**src/rtl/imem_loader_pkg.sv**
```systemverilog
// Shared types and constants for the instruction-RAM program loader.
package imem_loader_pkg;

  // Width of the frame word-count field carried in the stream header.
  localparam int COUNT_W = 16;

  // Frame start marker used when the top is not overridden.
  localparam logic [7:0] DEFAULT_SYNC_BYTE = 8'hA5;

  // Loader FSM states; busy covers CNT_LO through CSUM.
  typedef enum logic [2:0] {
    S_IDLE   = 3'd0,
    S_CNT_LO = 3'd1,
    S_CNT_HI = 3'd2,
    S_DATA   = 3'd3,
    S_CSUM   = 3'd4,
    S_RUN    = 3'd5,
    S_ERR    = 3'd6
  } loader_state_t;

endpackage

```
**src/rtl/loader_word_asm.sv**
```systemverilog
// Payload assembler: shifts bytes into a little-endian 32-bit word,
// counts bytes within the word and keeps the 8-bit running payload sum.
module loader_word_asm
  import imem_loader_pkg::*;
(
  input  logic        clk,
  input  logic        rst,
  input  logic        clear_i,       // start of a new frame
  input  logic        byte_valid_i,  // payload byte accepted this cycle
  input  logic [7:0]  byte_i,
  output logic        word_done_o,   // this byte completes a word
  output logic [31:0] word_o,        // word including the current byte
  output logic [7:0]  sum_o          // sum of payload bytes accepted so far
);

  logic [31:0] shift_q;
  logic [31:0] shift_d;
  logic [1:0]  cnt_q;
  logic [7:0]  sum_q;

  // Each lane takes the lane above it; the top lane takes the new byte,
  // so after four bytes the first one received sits in bits [7:0].
  genvar gi;
  generate
    for (gi = 0; gi < 4; gi++) begin : g_lane
      logic [7:0] lane_in;
      if (gi == 3) begin : g_top
        assign lane_in = byte_i;
      end else begin : g_mid
        assign lane_in = shift_q[8*(gi+1) +: 8];
      end
      assign shift_d[8*gi +: 8] = byte_valid_i ? lane_in : shift_q[8*gi +: 8];
    end
  endgenerate

  assign word_done_o = byte_valid_i && (cnt_q == 2'd3);
  assign word_o      = shift_d;
  assign sum_o       = sum_q;

  // Shifter, byte counter and checksum accumulator state.
  always_ff @(posedge clk) begin
    if (rst || clear_i) begin
      shift_q <= '0;
      cnt_q   <= '0;
      sum_q   <= '0;
    end else if (byte_valid_i) begin
      shift_q <= shift_d;
      cnt_q   <= cnt_q + 2'd1;
      sum_q   <= sum_q + byte_i;
    end
  end

endmodule

```
**src/rtl/imem_loader.sv**
```systemverilog
// Byte-stream program loader: parses A5-framed images, writes words to the
// instruction RAM with a held write request, and gates the CPU reset on a
// valid trailing checksum.
module imem_loader
  import imem_loader_pkg::*;
#(
  parameter int         ADDR_W    = 12,
  parameter logic [7:0] SYNC_BYTE = DEFAULT_SYNC_BYTE,
  parameter logic       BOOT_RUN  = 1'b0
) (
  input  logic              clk,
  input  logic              rst,
  input  logic [7:0]        in_data,
  input  logic              in_valid,
  output logic              in_ready,
  output logic              mem_we,
  input  logic              mem_ready,
  output logic [ADDR_W-1:0] mem_addr,
  output logic [31:0]       mem_wdata,
  output logic              cpu_rst_n,
  output logic              busy,
  output logic              done,
  output logic              err,
  output logic [ADDR_W:0]   words_loaded
);

  // Largest legal frame fills the RAM exactly.
  localparam logic [COUNT_W-1:0] MAX_COUNT = COUNT_W'(1) << ADDR_W;

  loader_state_t       state_q, state_d;
  logic                mem_we_q, mem_we_d;
  logic [ADDR_W-1:0]   mem_addr_q, mem_addr_d;
  logic [31:0]         mem_wdata_q, mem_wdata_d;
  logic                cpu_rst_n_q, cpu_rst_n_d;
  logic                busy_q, busy_d;
  logic                done_q, done_d;
  logic                err_q, err_d;
  logic [ADDR_W:0]     words_q, words_d;
  logic                in_ready_q, in_ready_d;
  logic [COUNT_W-1:0]  count_q, count_d;

  logic                accept;
  logic                is_sync;
  logic [COUNT_W-1:0]  cnt_full;
  logic [ADDR_W:0]     words_inc;
  logic [7:0]          csum_total;
  logic                asm_clear;
  logic                asm_valid;
  logic                asm_word_done;
  logic [31:0]         asm_word;
  logic [7:0]          asm_sum;

  loader_word_asm u_asm (
    .clk          (clk),
    .rst          (rst),
    .clear_i      (asm_clear),
    .byte_valid_i (asm_valid),
    .byte_i       (in_data),
    .word_done_o  (asm_word_done),
    .word_o       (asm_word),
    .sum_o        (asm_sum)
  );

  assign accept     = in_valid && in_ready_q;
  assign is_sync    = (in_data == SYNC_BYTE);
  assign cnt_full   = {in_data, count_q[7:0]};
  assign words_inc  = words_q + 1'b1;
  assign csum_total = asm_sum + in_data;

  // Frame FSM, write handshake and address/word counters.
  always_comb begin
    state_d     = state_q;
    mem_we_d    = mem_we_q;
    mem_addr_d  = mem_addr_q;
    mem_wdata_d = mem_wdata_q;
    cpu_rst_n_d = cpu_rst_n_q;
    done_d      = done_q;
    err_d       = err_q;
    words_d     = words_q;
    count_d     = count_q;
    asm_clear   = 1'b0;
    asm_valid   = 1'b0;

    case (state_q)
      S_IDLE, S_RUN, S_ERR: begin
        // Only the sync byte matters here; everything else is dropped.
        if (accept && is_sync) begin
          state_d     = S_CNT_LO;
          cpu_rst_n_d = 1'b0;
          done_d      = 1'b0;
          err_d       = 1'b0;
          words_d     = '0;
          mem_addr_d  = '0;
          asm_clear   = 1'b1;
        end
      end
      S_CNT_LO: begin
        if (accept) begin
          count_d[7:0] = in_data;
          state_d      = S_CNT_HI;
        end
      end
      S_CNT_HI: begin
        if (accept) begin
          count_d = cnt_full;
          if (cnt_full == '0 || cnt_full > MAX_COUNT) begin
            state_d = S_ERR;
            err_d   = 1'b1;
          end else begin
            state_d = S_DATA;
          end
        end
      end
      S_DATA: begin
        // accept and a pending write are mutually exclusive via in_ready.
        if (accept) begin
          asm_valid = 1'b1;
          if (asm_word_done) begin
            mem_we_d    = 1'b1;
            mem_wdata_d = asm_word;
          end
        end
        if (mem_we_q && mem_ready) begin
          mem_we_d   = 1'b0;
          mem_addr_d = mem_addr_q + 1'b1;
          words_d    = words_inc;
          if (COUNT_W'(words_inc) == count_q) begin
            state_d = S_CSUM;
          end
        end
      end
      S_CSUM: begin
        if (accept) begin
          if (csum_total == 8'd0) begin
            state_d     = S_RUN;
            done_d      = 1'b1;
            cpu_rst_n_d = 1'b1;
          end else begin
            state_d = S_ERR;
            err_d   = 1'b1;
          end
        end
      end
      default: begin
        state_d = S_IDLE;
      end
    endcase

    busy_d     = (state_d == S_CNT_LO) || (state_d == S_CNT_HI) ||
                 (state_d == S_DATA)   || (state_d == S_CSUM);
    in_ready_d = !mem_we_d;
  end

  // State and registered outputs.
  always_ff @(posedge clk) begin
    if (rst) begin
      state_q     <= S_IDLE;
      mem_we_q    <= 1'b0;
      mem_addr_q  <= '0;
      mem_wdata_q <= '0;
      cpu_rst_n_q <= BOOT_RUN;
      busy_q      <= 1'b0;
      done_q      <= 1'b0;
      err_q       <= 1'b0;
      words_q     <= '0;
      in_ready_q  <= 1'b1;
      count_q     <= '0;
    end else begin
      state_q     <= state_d;
      mem_we_q    <= mem_we_d;
      mem_addr_q  <= mem_addr_d;
      mem_wdata_q <= mem_wdata_d;
      cpu_rst_n_q <= cpu_rst_n_d;
      busy_q      <= busy_d;
      done_q      <= done_d;
      err_q       <= err_d;
      words_q     <= words_d;
      in_ready_q  <= in_ready_d;
      count_q     <= count_d;
    end
  end

  assign in_ready     = in_ready_q;
  assign mem_we       = mem_we_q;
  assign mem_addr     = mem_addr_q;
  assign mem_wdata    = mem_wdata_q;
  assign cpu_rst_n    = cpu_rst_n_q;
  assign busy         = busy_q;
  assign done         = done_q;
  assign err          = err_q;
  assign words_loaded = words_q;

endmodule

```
**config.mk**
```make
export PLATFORM = ihp-sg13g2
export DESIGN_NAME = imem_loader
export DESIGN_NICKNAME = d
export VERILOG_FILES = /design/src/rtl/imem_loader_pkg.sv /design/src/rtl/loader_word_asm.sv /design/src/rtl/imem_loader.sv
export SDC_FILE = /design/constraint.sdc
export NUM_CORES = 1
export LEC_CHECK = 0
export BUFFER_PORTS_ARGS = -buffer_cell sg13g2_buf_2
export CORE_MARGIN = 35
export CORE_UTILIZATION = 60
export CTS_BUF_LIST = sg13g2_buf_4
export CTS_CLUSTER_SIZE = 6
export DETAILED_ROUTE_END_ITERATION = 10
export PLACE_DENSITY = 0.84
export RECOVER_POWER = 50
export REMOVE_ABC_BUFFERS = 1
export SKIP_CTS_REPAIR_TIMING = 1
export SKIP_LAST_GASP = 1
export SYNTH_ARGS = -nofsm -noshare
export SYNTH_HDL_FRONTEND = slang
export SYNTH_HIERARCHICAL = 1
export SYNTH_SLANG_ARGS = --single-unit
```
**constraint.sdc**
```tcl
create_clock -name clk -period 2.2 [get_ports clk]
set_input_delay 0.11 -clock clk [delete_from_list [all_inputs] [get_ports clk]]
set_output_delay 0.11 -clock clk [all_outputs]
set_load 0.02 [all_outputs]
```
-- Word-level counts from Yosys, hierarchy flattened
Index checks and enable logic that the tools add are counted.
- flip-flop bits (word level): 123
- bits in latches: 0
- bits in writable memories: 0
- bits in read-only memories: 0
- bits of input ports: 12
- memories kept: 0
- add/sub/neg operators: 4
- multipliers: 0
- div/mod/pow operators: 0
- $lt $le $gt $ge: 1
- eq/ne operators: 20
- shift-type cells: 0
- muxes and demuxes: 38
- bitwise logic cells: 1
- reduce and logical (&&, ||, !) cells: 23
- operators with widths (kind ; number):
    8-bit 2-to-1 mux ; 5
    13-bit 2-to-1 mux ; 2
    13-bit one-hot mux with 2 select lines ; 1
    12-bit 2-to-1 mux ; 2
    12-bit one-hot mux with 2 select lines ; 1
    3-bit 2-to-1 mux ; 7
    13-bit by 16-bit == test with 1-bit output ; 1
    16-bit by 13-bit > comparator with 1-bit output, second input constant ; 1
    16-bit zero test ; 1
    8-bit one-hot mux with 2 select lines ; 1
    1-bit 2-to-1 mux ; 15
    3-bit one-hot mux with 5 select lines ; 1
    2-bit != test, second input constant ; 7
    13-bit by 1-bit adder with 13-bit output, second input constant ; 1
    12-bit by 1-bit adder with 12-bit output, second input constant ; 1
    3-bit by 2-bit == test with 1-bit output, second input constant ; 4
    3-bit == test, second input constant ; 4
    3-bit AND reduction ; 3
    8-bit adder ; 1
    8-bit == test, second input constant ; 1
    8-bit zero test ; 1
    3-bit by 1-bit == test with 1-bit output, second input constant ; 2
    6-bit AND reduction ; 1
    1-bit logical OR ; 5
    14 further kinds ; 18

-- Logic depth before layout (Yosys ltp)
Gate-level depths: netlist of run 1.
- word-level depth: 9
- depth in mapped cells: 12
- mapped depth without buffers: 9

-- Cells and area by module
Netlist of run 1, hierarchy kept.
- modules (own cells, without submodules) (module ; times used ; cells each ; area each (µm²) ; sequential area each (µm²)):
    imem_loader ; 1 ; 548 ; 8262.4 ; 3968.1
    loader_word_asm ; 1 ; 213 ; 3953.5 ; 2057.5

-- Least setup slack after synthesis of run 1
No wires, ideal clock.
- kind: flip-flop to flip-flop
- start: register words_q[1] (netlist: words_loaded[1])
- end: register state_q[0]
- library setup time: 0.126 ns
- data arrival time: 1.504 ns
- slack: 0.570 ns
- stages on the path, launching flop included: 10
- period minus slack after synthesis: 1.630 ns
- path through: dfrbpq_1 buf_1 and4_1 buf_1 and4_1 mux2_1 nor4_1 nand4_1 a221oi_1 a21oi_1
- cells in the longest elaborated chain, start to end: 5
- ends and longest elaborated chain (item ; RTL line ; source):
    start: declaration ; imem_loader.sv:38 ; logic [ADDR_W:0] words_q, words_d;
    start signal: assignment ; imem_loader.sv:177 ; words_q <= words_d;
    13-bit by 1-bit adder with 13-bit output ; imem_loader.sv:67 ; assign words_inc = words_q + 1'b1;
    13-bit by 16-bit == test with 1-bit output ; imem_loader.sv:127 ; if (COUNT_W'(words_inc) == count_q) begin
    3-bit 2-to-1 mux ; imem_loader.sv:127 ;
    3-bit 2-to-1 mux ; imem_loader.sv:123 ; if (mem_we_q && mem_ready) begin
    3-bit one-hot mux with 5 select lines ; imem_loader.sv:84 ; case (state_q)
    end signal: assignment ; imem_loader.sv:169 ; state_q <= state_d;
    end: declaration ; imem_loader.sv:30 ; loader_state_t state_q, state_d;
Every way passes these cells.
A chain may end at the register's enable or synchronous reset.

-- Worst setup path after layout of run 1
- start: register state_q[2]
- end: register mem_addr_q[11] (netlist: mem_addr[11])
- cells in the longest elaborated chain, start to end: 4
- elaborated cells between the ends (all ways): 10
- those cells by class: 5 x eq/ne; 1 x mux; 4 x reduce/logical
- ends and longest elaborated chain (item ; RTL line ; source):
    3-bit == test or 3-bit zero test (tied branches) ; imem_loader.sv:84 ;
    3-bit OR reduction ; imem_loader.sv:84 ;
    2-bit != test (no line) or 2-bit nonzero test (tied branches) ; - ;
    3-bit AND reduction (no line) ; - ;
    end signal: assignment ; imem_loader.sv:171 ; mem_addr_q <= mem_addr_d;
    end: declaration ; imem_loader.sv:32 ; logic [ADDR_W-1:0] mem_addr_q, mem_addr_d;
Several ways; a longest one is shown, not always the timed one.

==> metrics, run 1 <==
Worst Path Buf+Inv=0; CORE AREA=19900 sq um; highest net fanout along the worst path=8; Synth Area per Inst=around 16 sq um; max-fanout violation count=1; critical path's slowest cell=nor2_1; count of cell types in the netlist=34; Synth Cell Area=around 12000 sq um; CP delay by family, top=simple AND/OR/NAND/NOR gates; first-pass GRT wire length=36.6 mm; antenna violations before repair=0; total grt overflow=0; Metal4 WL post-DR=slightly below 900 um; violated checks=fanout limit; n_diodes=0; RSZ-0062 raised after global routing=no; startpoint type of the worst setup path=flop; fin worst setup slack=about 0.39 ns; Top Ports=75; clk buf depth=3; routed wire length=between 20 and 25 mm; Synth top area share=roughly 49%; Routed Antenna Nets=0; Die H=around 210 um; critical setup path kind=flop to flop; slew at the pin with the worst max-slew slack=0.466 ns; commonest non-fill, non-tap cells in the layout=dfrbpq_1 (123), tiehi (123), buf_1 (122); CTS Sinks=approximately 120; port bufs=between 70 and 80; Tmin final=between 1.5 and 2 ns; worst path arrival time=slightly above 2 ns; Well Taps=0; DRC errors left=0; number of synthesized register bits=between 100 and 150; YS warnings=4; WP data required=between 2 and 2.5 ns; skew final=between 0.01 and 0.015 ns; max cap viols=0; fillers=995; endpoints failing hold=0; Area growth, synth to finish=17.9%; gpl congestion=around 0.51; Die X=between 200 and 250 um; CP max stage delay=between 0.3 and 0.4 ns; multi-input gate area in the final layout=5580 sq um; register area=6030 sq um; max_slew headroom=roughly 81%; Vias=between 5k and 6k; # rows=37; Mapped Cells=761; TritonCTS clock tree=built; Metal2 Routed Length=12.1 mm; FMAX=between 0.5 and 0.6 GHz; Synth area leader=dfrbpq_1; DR WL/cell=roughly 23 um; Design Power=approximately 4.7 mW; Max Slew Vio Count=0; Max VDD drop=approximately 12 mV; largest cells by area after synthesis=dfrbpq_1 (49%), nand2_1 (6.8%), a21oi_1 (6.5%); Metal3 routed WL=between 10 and 15 mm; Final Setup Violations=0; gr usage total=6.81%; total iterations of the first detailed-routing run=5; CTS root buf=buf_4; DR vias/cell=5.65; DP HPWL=around 18 mm; Setup WS pre-CTS=0.408 ns; share of cells above drive strength 1=roughly 6.8%; Tcrit/Tclk final=~82%; Pleak=398 nW; Nets=slightly above 1k; worst skew pair latency=about 0.38 ns; Starting Density=around 60%; htree depth=5; CTS buffer count=roughly 50; status=finished with violations; largest net degree at the start of global routing=17; sequential-to-total area share from yosys stat=between 40% and 50%; DR iter-0 viols=between 300 and 400; CP Cell Sequence=nand3b_1, nor2_1, a21oi_1, nor4_2, nand4_1, xor2_1, nor2_2; worst hold path type=primary input to flop; vias in the first global route=5717; Synth Flop Type=dfrbpq_1; Setup crit end kind=flop; Die ar.=between 40000 and 50000 sq um; Reg clk slew, reported paths=roughly 0.04 ns; Power Dens Cells=~330 nW/um^2
## layer usage
layer / global-route usage (%) / share of wire (%) / up-vias
Metal1: - / - / 3040
Metal2: 16.9 / 52 / 2576
Metal3: 11.0 / 45 / 138
Metal4: 0 / 3.7 / 0
Metal5: 0 / 0 / -
## worst paths after layout
| kind | slack (ns) | cells after the start | to | from |
|---|---|---|---|---|
| hold reg to reg | 0.30 | 2 | mem_wdata[7] | mem_wdata[7] |
| setup / recovery | 0.39 | 7 | mem_addr[11] | state_q[2] |
| setup reg to reg | 0.39 | 7 | mem_addr[11] | state_q[2] |
| hold / removal | 0.07 | 4 | u_asm/shift_q[30] | in_data[6] |
## synthesized netlist by cell type (5+ instances only)
master	instances
dfrbpq_1	123
nand2_1	115
a21oi_1	87
nor2_1	64
buf_1	48
and2_1	47
mux2_1	37
o21ai_1	28
xnor2_1	22
nand2b_1	21
nand3_1	17
xor2_1	17
or2_1	15
inv_1	14
nand3b_1	14
nand4_1	12
nor2b_1	12
a22oi_1	11
nor4_1	10
nor3_1	8
a21o_1	5
a221oi_1	5
buf_4	5
## tightest hold or removal path: cells and delay by family
kind / cells / cell delay, ns
and+or+nand+nor: 2 / 0.15
buffers and inverters: 1 / 0.10
AOI/OAI and AO/OA: 1 / 0.07
## where the power goes
group	switching (mW)	internal (mW)
Clock	0.611	0.817
Sequential	0.0112	3.06
Combinational	0.148	0.0805
Total	0.770	3.95
## state kept, by name (all words and copies together) (netlist names), 2 cells and up
signal	cells
mem_wdata	32
u_asm/shift_q	32
count_q	16
words_loaded	13
mem_addr	12
u_asm/sum_o	8
state_q	3
u_asm/cnt_q	2
## per-stage QoR
step           utilization, %  instances  setup TNS (ns)  area (sq um)  hold slack (ns)
4_1_cts                  72.5       1013               0         14500          -0.0837
6_report                 72.3       1018               0         14400           0.0710
3_3_place_gp             68.8        959               0         13700            0.285
2_1_floorplan               -        823          -28.14         12600            0.163
5_1_grt                  72.3       1018               0         14400           0.0471
3_5_place_dp             68.8        959               0         13700            0.289
## area by class of cell
type	instances	share of cell area, %
clock inverter	5	0.189
inverter	14	0.529
tie	123	6.20
multi-input combinational	563	38.7
clock buffer	49	4.94
sequential	123	41.8
timing repair buffer	141	7.59
## kinds of logic (layout without fill, tap and decap cells)
group	Yosys count	after routing	share of synthesized area (%)
flip-flops	123	123	49.3
AO/OA/AOI/OAI	137	137	10.7
AND/OR/NAND/NOR	349	349	24.8
buffers and inverters	73	209	4.75
other	2	123	0.119
multiplexers	38	38	5.66
XOR/XNOR	39	39	4.63
Note: power is estimated with default switching activity, not from simulation.
==> run 2: changes to the inputs <==
Settings changed: ABC_AREA set to 1, PLACE_DENSITY 0.84 to 0.85.
Clock period 2.2 ns to 1.7 ns, I/O delays scaled along.
==> metrics, run 2 <==
status=finished with violations; violated checks=fanout limit, setup timing; Max Slew Vio Count=0; clk buf depth=3; total grt overflow=0; CORE AREA=between 15000 and 20000 sq um; Die ar.=43900 sq um; number of synthesized register bits=123; Comb pwr share=between 7 and 8%; worst hold path type=primary input to flop; worst skew pair latency=about 0.38 ns; Starting Density=between 60% and 70%; largest net degree at the start of global routing=17; Post-synth top cells=nand2_1 (175), dfrbpq_1 (123), a21oi_1 (104), inv_1 (95), o21ai_1 (68); gr usage total=6.74%; Tmin final=1.84 ns; Metal4 WL post-DR=approximately 690 um; Synth Flop Type=dfrbpq_1; DR WL/cell=~20 um; sw frac=between 15 and 20%; Metal3 routed WL=9.64 mm; most frequent CP cell=nand3_1; FMAX=between 0.5 and 0.6 GHz; startpoint type of the worst setup path=flop; htree depth=5; Tcrit/Tclk final=108%; gpl congestion=0.520; count leader, synth=nand2_1; Metal2 Routed Length=12.4 mm; Mapped Cells=796; YS warnings=4; Clock Power Share=between 20% and 30%; Die X=between 200 and 250 um; antenna violations before repair=0; vias in the first global route=about 5.7k; sequential-to-total area share from yosys stat=between 50% and 60%; Vias=~5.9k; worst hold slack=~0.087 ns; count of cell types in the netlist=30; Cell Count, Final, Fillers Out=between 1k and 1.5k; fin worst setup slack=-0.143 ns; CP max stage delay=0.22 ns; DP HPWL=17.7 mm; CTS Sinks=123; most common cell after layout, fill and taps aside=nand2_1; CTS buffer count=a little under 50; routed wire length=around 23 mm; Worst Path Buf+Inv=2; Die H=~210 um; worst path arrival time=roughly 2.1 ns; # rows=36; skew final=around 0.0096 ns; max_slew headroom=between 90% and 100%; CP delay by family, top=simple AND/OR/NAND/NOR gates; CP Cell Sequence=nand3_1, nor3_2, nand4_1, buf_4, nor3_2, nand4_1, nand2_1, nand2_2, nand2_2, nand3_1, buf_2, a21oi_2, nand3_1, nor2b_2; Pleak=between 300 and 400 nW; total iterations of the first detailed-routing run=4; DR iter-0 viols=between 300 and 400; critical path's slowest cell=nand3_1; largest cells by area after synthesis=dfrbpq_1 (52%), nand2_1 (11%), a21oi_1 (8.1%); CTS root buf=buf_4; Final Setup Violations=2; Internal=5.25 mW; Psw=approximately 1.1 mW; DRC errors left=0; TritonCTS clock tree=built; Setup crit end kind=flop; Synth Cell Area=roughly 12000 sq um; cell total after placement=a little over 1k; WP data required=1.96 ns; max cap viols=0; share of cells above drive strength 1=10.7%; max-fanout violation count=1; port bufs=between 70 and 80; Area growth, synth to finish=23.0%; first-pass GRT wire length=between 30 and 40 mm; critical setup path kind=flop to flop; Reg power frac=around 63%; highest net fanout along the worst path=4; Reg clk slew, reported paths=around 0.04 ns; commonest non-fill, non-tap cells in the layout=nand2_1 (171), buf_1 (135), tiehi (123); Well Taps=0; n_diodes=0; slew at the pin with the worst max-slew slack=roughly 0.22 ns; Synth area leader=dfrbpq_1; Synth top area share=51.6%; RSZ-0062 raised after global routing=yes; Nets=between 1k and 1.5k; DR vias/cell=approximately 5.3; Synth Area per Inst=approximately 15 sq um; Top Ports=75; Routed Antenna Nets=0; Power Dens Cells=about 440 nW/um^2; Core Util, Final=about 76%; endpoints failing hold=0; Max VDD drop=~7.7 mV; Setup WS pre-CTS=-0.150 ns
## run 2: changes by cell type after synthesis, sizes merged, moves of 14 or more
cell    change
a21oi      +17
and2       -44
buf        -24
inv        +82
mux2       -38
nand2      +80
nand3b     -14
o21ai      +40
or2        -15
## run 2: final cells by class
| type | count | area [sq um] |
|---|---|---|
| multi-input combinational | 540 | 4810 |
| tie | 123 | 893 |
| clock buffer | 49 | 711 |
| fill | 899 | 4580 |
| inverter | 96 | 530 |
| timing repair buffer | 169 | 1360 |
| clock inverter | 5 | 27.2 |
| sequential | 123 | 6030 |
## run 2: tightest hold or removal path, stage by stage
cell	delay, ns
buf_2	0.10
buf_1	0.11
o21ai_1	0.11
a21oi_1	0.03
## run 2: final timing paths
path,start,end,slack (ns),depth (start not counted)
max,words_loaded[0],busy,-0.14,14
min,in_data[1],count_q[1],0.09,4
max reg2reg,words_loaded[0],busy,-0.14,14
min reg2reg,mem_wdata[20],mem_wdata[20],0.28,2
## run 2: cell families (layout without fill, tap and decap cells)
logic type / count (synthesis) / after routing / share of synthesized area, %
other: 2 / 123 / 0.124
AO/OA/AOI/OAI: 185 / 185 / 14.6
AND/OR/NAND/NOR: 329 / 329 / 23.1
XOR/XNOR: 26 / 26 / 3.23
buffers and inverters: 131 / 319 / 7.28
flip-flops: 123 / 123 / 51.6
## run 2: per-layer routing
metal   vias up  global-route usage, %  share of wire [%]
Metal1     3161                      -                  -
Metal2     2562                   17.1                 54
Metal4        2                      0                3.0
Metal3      138                   10.6                 42
Metal5        -                      0              0.013
## run 2: metrics by stage
stage                     TNS [ns]  area [sq um]  power, mW
after floorplan             -82.86         12200       4.41
after global placement           0         13500       4.53
after detailed placement    -0.388         13500       4.55
after CTS                   -0.644         14200       6.38
after global routing         -1.68         14400       6.59
final                       -0.220         14400       6.38
## run 2: power by group through the flow
stage | clock, mW | sequential, mW | combinational (mW)
after CTS | 1.86 | 4.04 | 0.469
final | 1.85 | 4.04 | 0.489
after detailed placement | 0 | 4.09 | 0.463
after global routing | 2.00 | 4.04 | 0.545
after floorplan | 0 | 4.08 | 0.330
after global placement | 0 | 4.08 | 0.450
==> run 3: changes to the inputs <==
==> constraint.sdc (replaced) <==
create_clock -name clk -period 1.7 [get_ports clk]
set_input_delay 0.34 -clock clk [delete_from_list [all_inputs] [get_ports clk]]
set_output_delay 0.34 -clock clk [all_outputs]
set_load 0.02 [all_outputs]
==> metrics, run 3 (same netlist as run 2, synthesis figures left out) <==
status=finished with violations; violated checks=fanout limit, setup timing; clk buf depth=3; Die H=between 200 and 250 um; Reg clk slew, reported paths=about 0.04 ns; fin worst setup slack=-0.0393 ns; Max Slew Vio Count=0; Metal4 Resource Use GR=less than 1%; WHS Path Cells=2; cell total after placement=1052; vias in the first global route=slightly below 6k; Most Crowded Layer GR=Metal2; Setup WS pre-CTS=-0.0693 ns; highest net fanout along the worst path=4; multi-input gate area in the final layout=slightly below 5000 sq um; total grt overflow=0; largest net degree at the start of global routing=17; Routed Antenna Nets=0; htree depth=5; Cell Count, Final, Fillers Out=about 1.1k; Critical R2R Capture=busy; DP HPWL=17.9 mm; # rows=36; worst skew pair latency=0.38 ns; r2r setup slk=-0.04 ns; grt Metal3 use=a little over a tenth; CP delay by family, top=simple AND/OR/NAND/NOR gates; Die X=between 200 and 250 um; register area=about 6000 sq um; total iterations of the first detailed-routing run=4; DR WL/cell=20.8 um; n_diodes=0; slew at the pin with the worst max-slew slack=0.205 ns; CP Cell Sequence=nand2_2, nor3_2, buf_2, nand3_1, buf_1, nand2_1, xnor2_1, nor2_1, nand2_1, nor2b_2, nand2_1, nor2b_1, nand3_1, nor3_2, nor2b_2, inv_1, nand2_1, nand2_2, nor2b_2; FF-to-FF path depth=19; CTS root buf=buf_4; DR iter-0 viols=approximately 310; Tmin final=1.74 ns; Nets=1121; CORE AREA=18900 sq um; max-fanout violation count=1; RSZ-0062 raised after global routing=yes; skew final=~0.01 ns; fillers=about 930; Design Power=approximately 6.4 mW; Well Taps=0; CTS buffer count=slightly below 50; worst path arrival time=about 2 ns; most frequent CP cell=nand2_1; Area growth, synth to finish=23.4%; Vias=around 5.9k; Starting Density=61.7%; port bufs=74; commonest non-fill, non-tap cells in the layout=nand2_1 (174), buf_1 (131), tiehi (123); Die ar.=about 44000 sq um; Setup crit end kind=flop; Tcrit/Tclk final=102%; WP depth=19; gpl congestion=approximately 0.52; critical path's slowest cell=dfrbpq_2; Metal2 Usage GRT=between 10% and 20%; Endpoint, Worst Hold=words_loaded[12]; Max VDD drop=just over 10 mV; Pleak=between 300 and 400 nW; first-pass GRT wire length=36.3 mm; DRC errors left=0; endpoints failing hold=0; Power Dens Cells=between 400 and 500 nW/um^2; Final Setup Violations=2; CTS Sinks=roughly 120; gr usage total=under 10%; critical setup path kind=flop to flop; CP max stage delay=between 0.2 and 0.25 ns; Worst Path Buf+Inv=3; max_slew headroom=about nine tenths; routed wire length=roughly 23 mm; FMAX=between 0.5 and 0.6 GHz; TritonCTS clock tree=built; startpoint type of the worst setup path=flop; worst hold path type=primary input to flop; antenna violations before repair=0; Hold Crit Start=rst; most common cell after layout, fill and taps aside=nand2_1; Top Ports=75; WP data required=slightly below 2 ns; DR vias/cell=around 5.3; max cap viols=0; R2R Path Start=words_loaded[0]; share of cells above drive strength 1=12.4%
run 3: changes by cell type in the layout (fill, tap and decap cells not counted), sizes merged:
cell / change
buf: +16
dlygate4sd3: -9
run 3: area by class of cell:
class / instances / share of cell area (%)
multi-input combinational: 540 / 33.4
inverter: 96 / 3.67
clock inverter: 5 / 0.189
sequential: 123 / 41.8
tie: 123 / 6.19
clock buffer: 49 / 4.93
timing repair buffer: 176 / 9.82
run 3: routing by layer:
layer | wire length (um) | up-vias
Metal2 | 12800 | 2601
Metal5 | 54 | -
Metal4 | 427 | 4
Metal3 | 9810 | 87
Metal1 | - | 3167
run 3: per-stage QoR:
step,hold WS (ns),util (%),setup TNS [ns],area (sq um)
floorplan,0.262,-,-88.60,12200
global placement,0.273,72.2,-0.0277,13700
detailed placement,0.278,72.2,-0.165,13700
CTS,0.166,76.1,-0.117,14400
global route,0.129,76.1,-0.464,14400
finish,0.182,76.1,-0.0600,14400
run 3: how the worst max path moves through the flow:
stage	start	end	slack [ns]
CTS	words_loaded[0]	busy	-0.06
floorplan	in_valid	mem_wdata[0]	-1.77
finish	words_loaded[0]	busy	-0.04
global placement	mem_ready	busy	-0.02
detailed placement	mem_ready	busy	-0.07
global route	words_loaded[0]	state_q[2]	-0.16
run 3: power breakdown:
group | switching, mW | internal, mW
clock network | 0.791 | 1.06
registers | 0.0312 | 4.01
logic | 0.313 | 0.198
total | 1.14 | 5.27
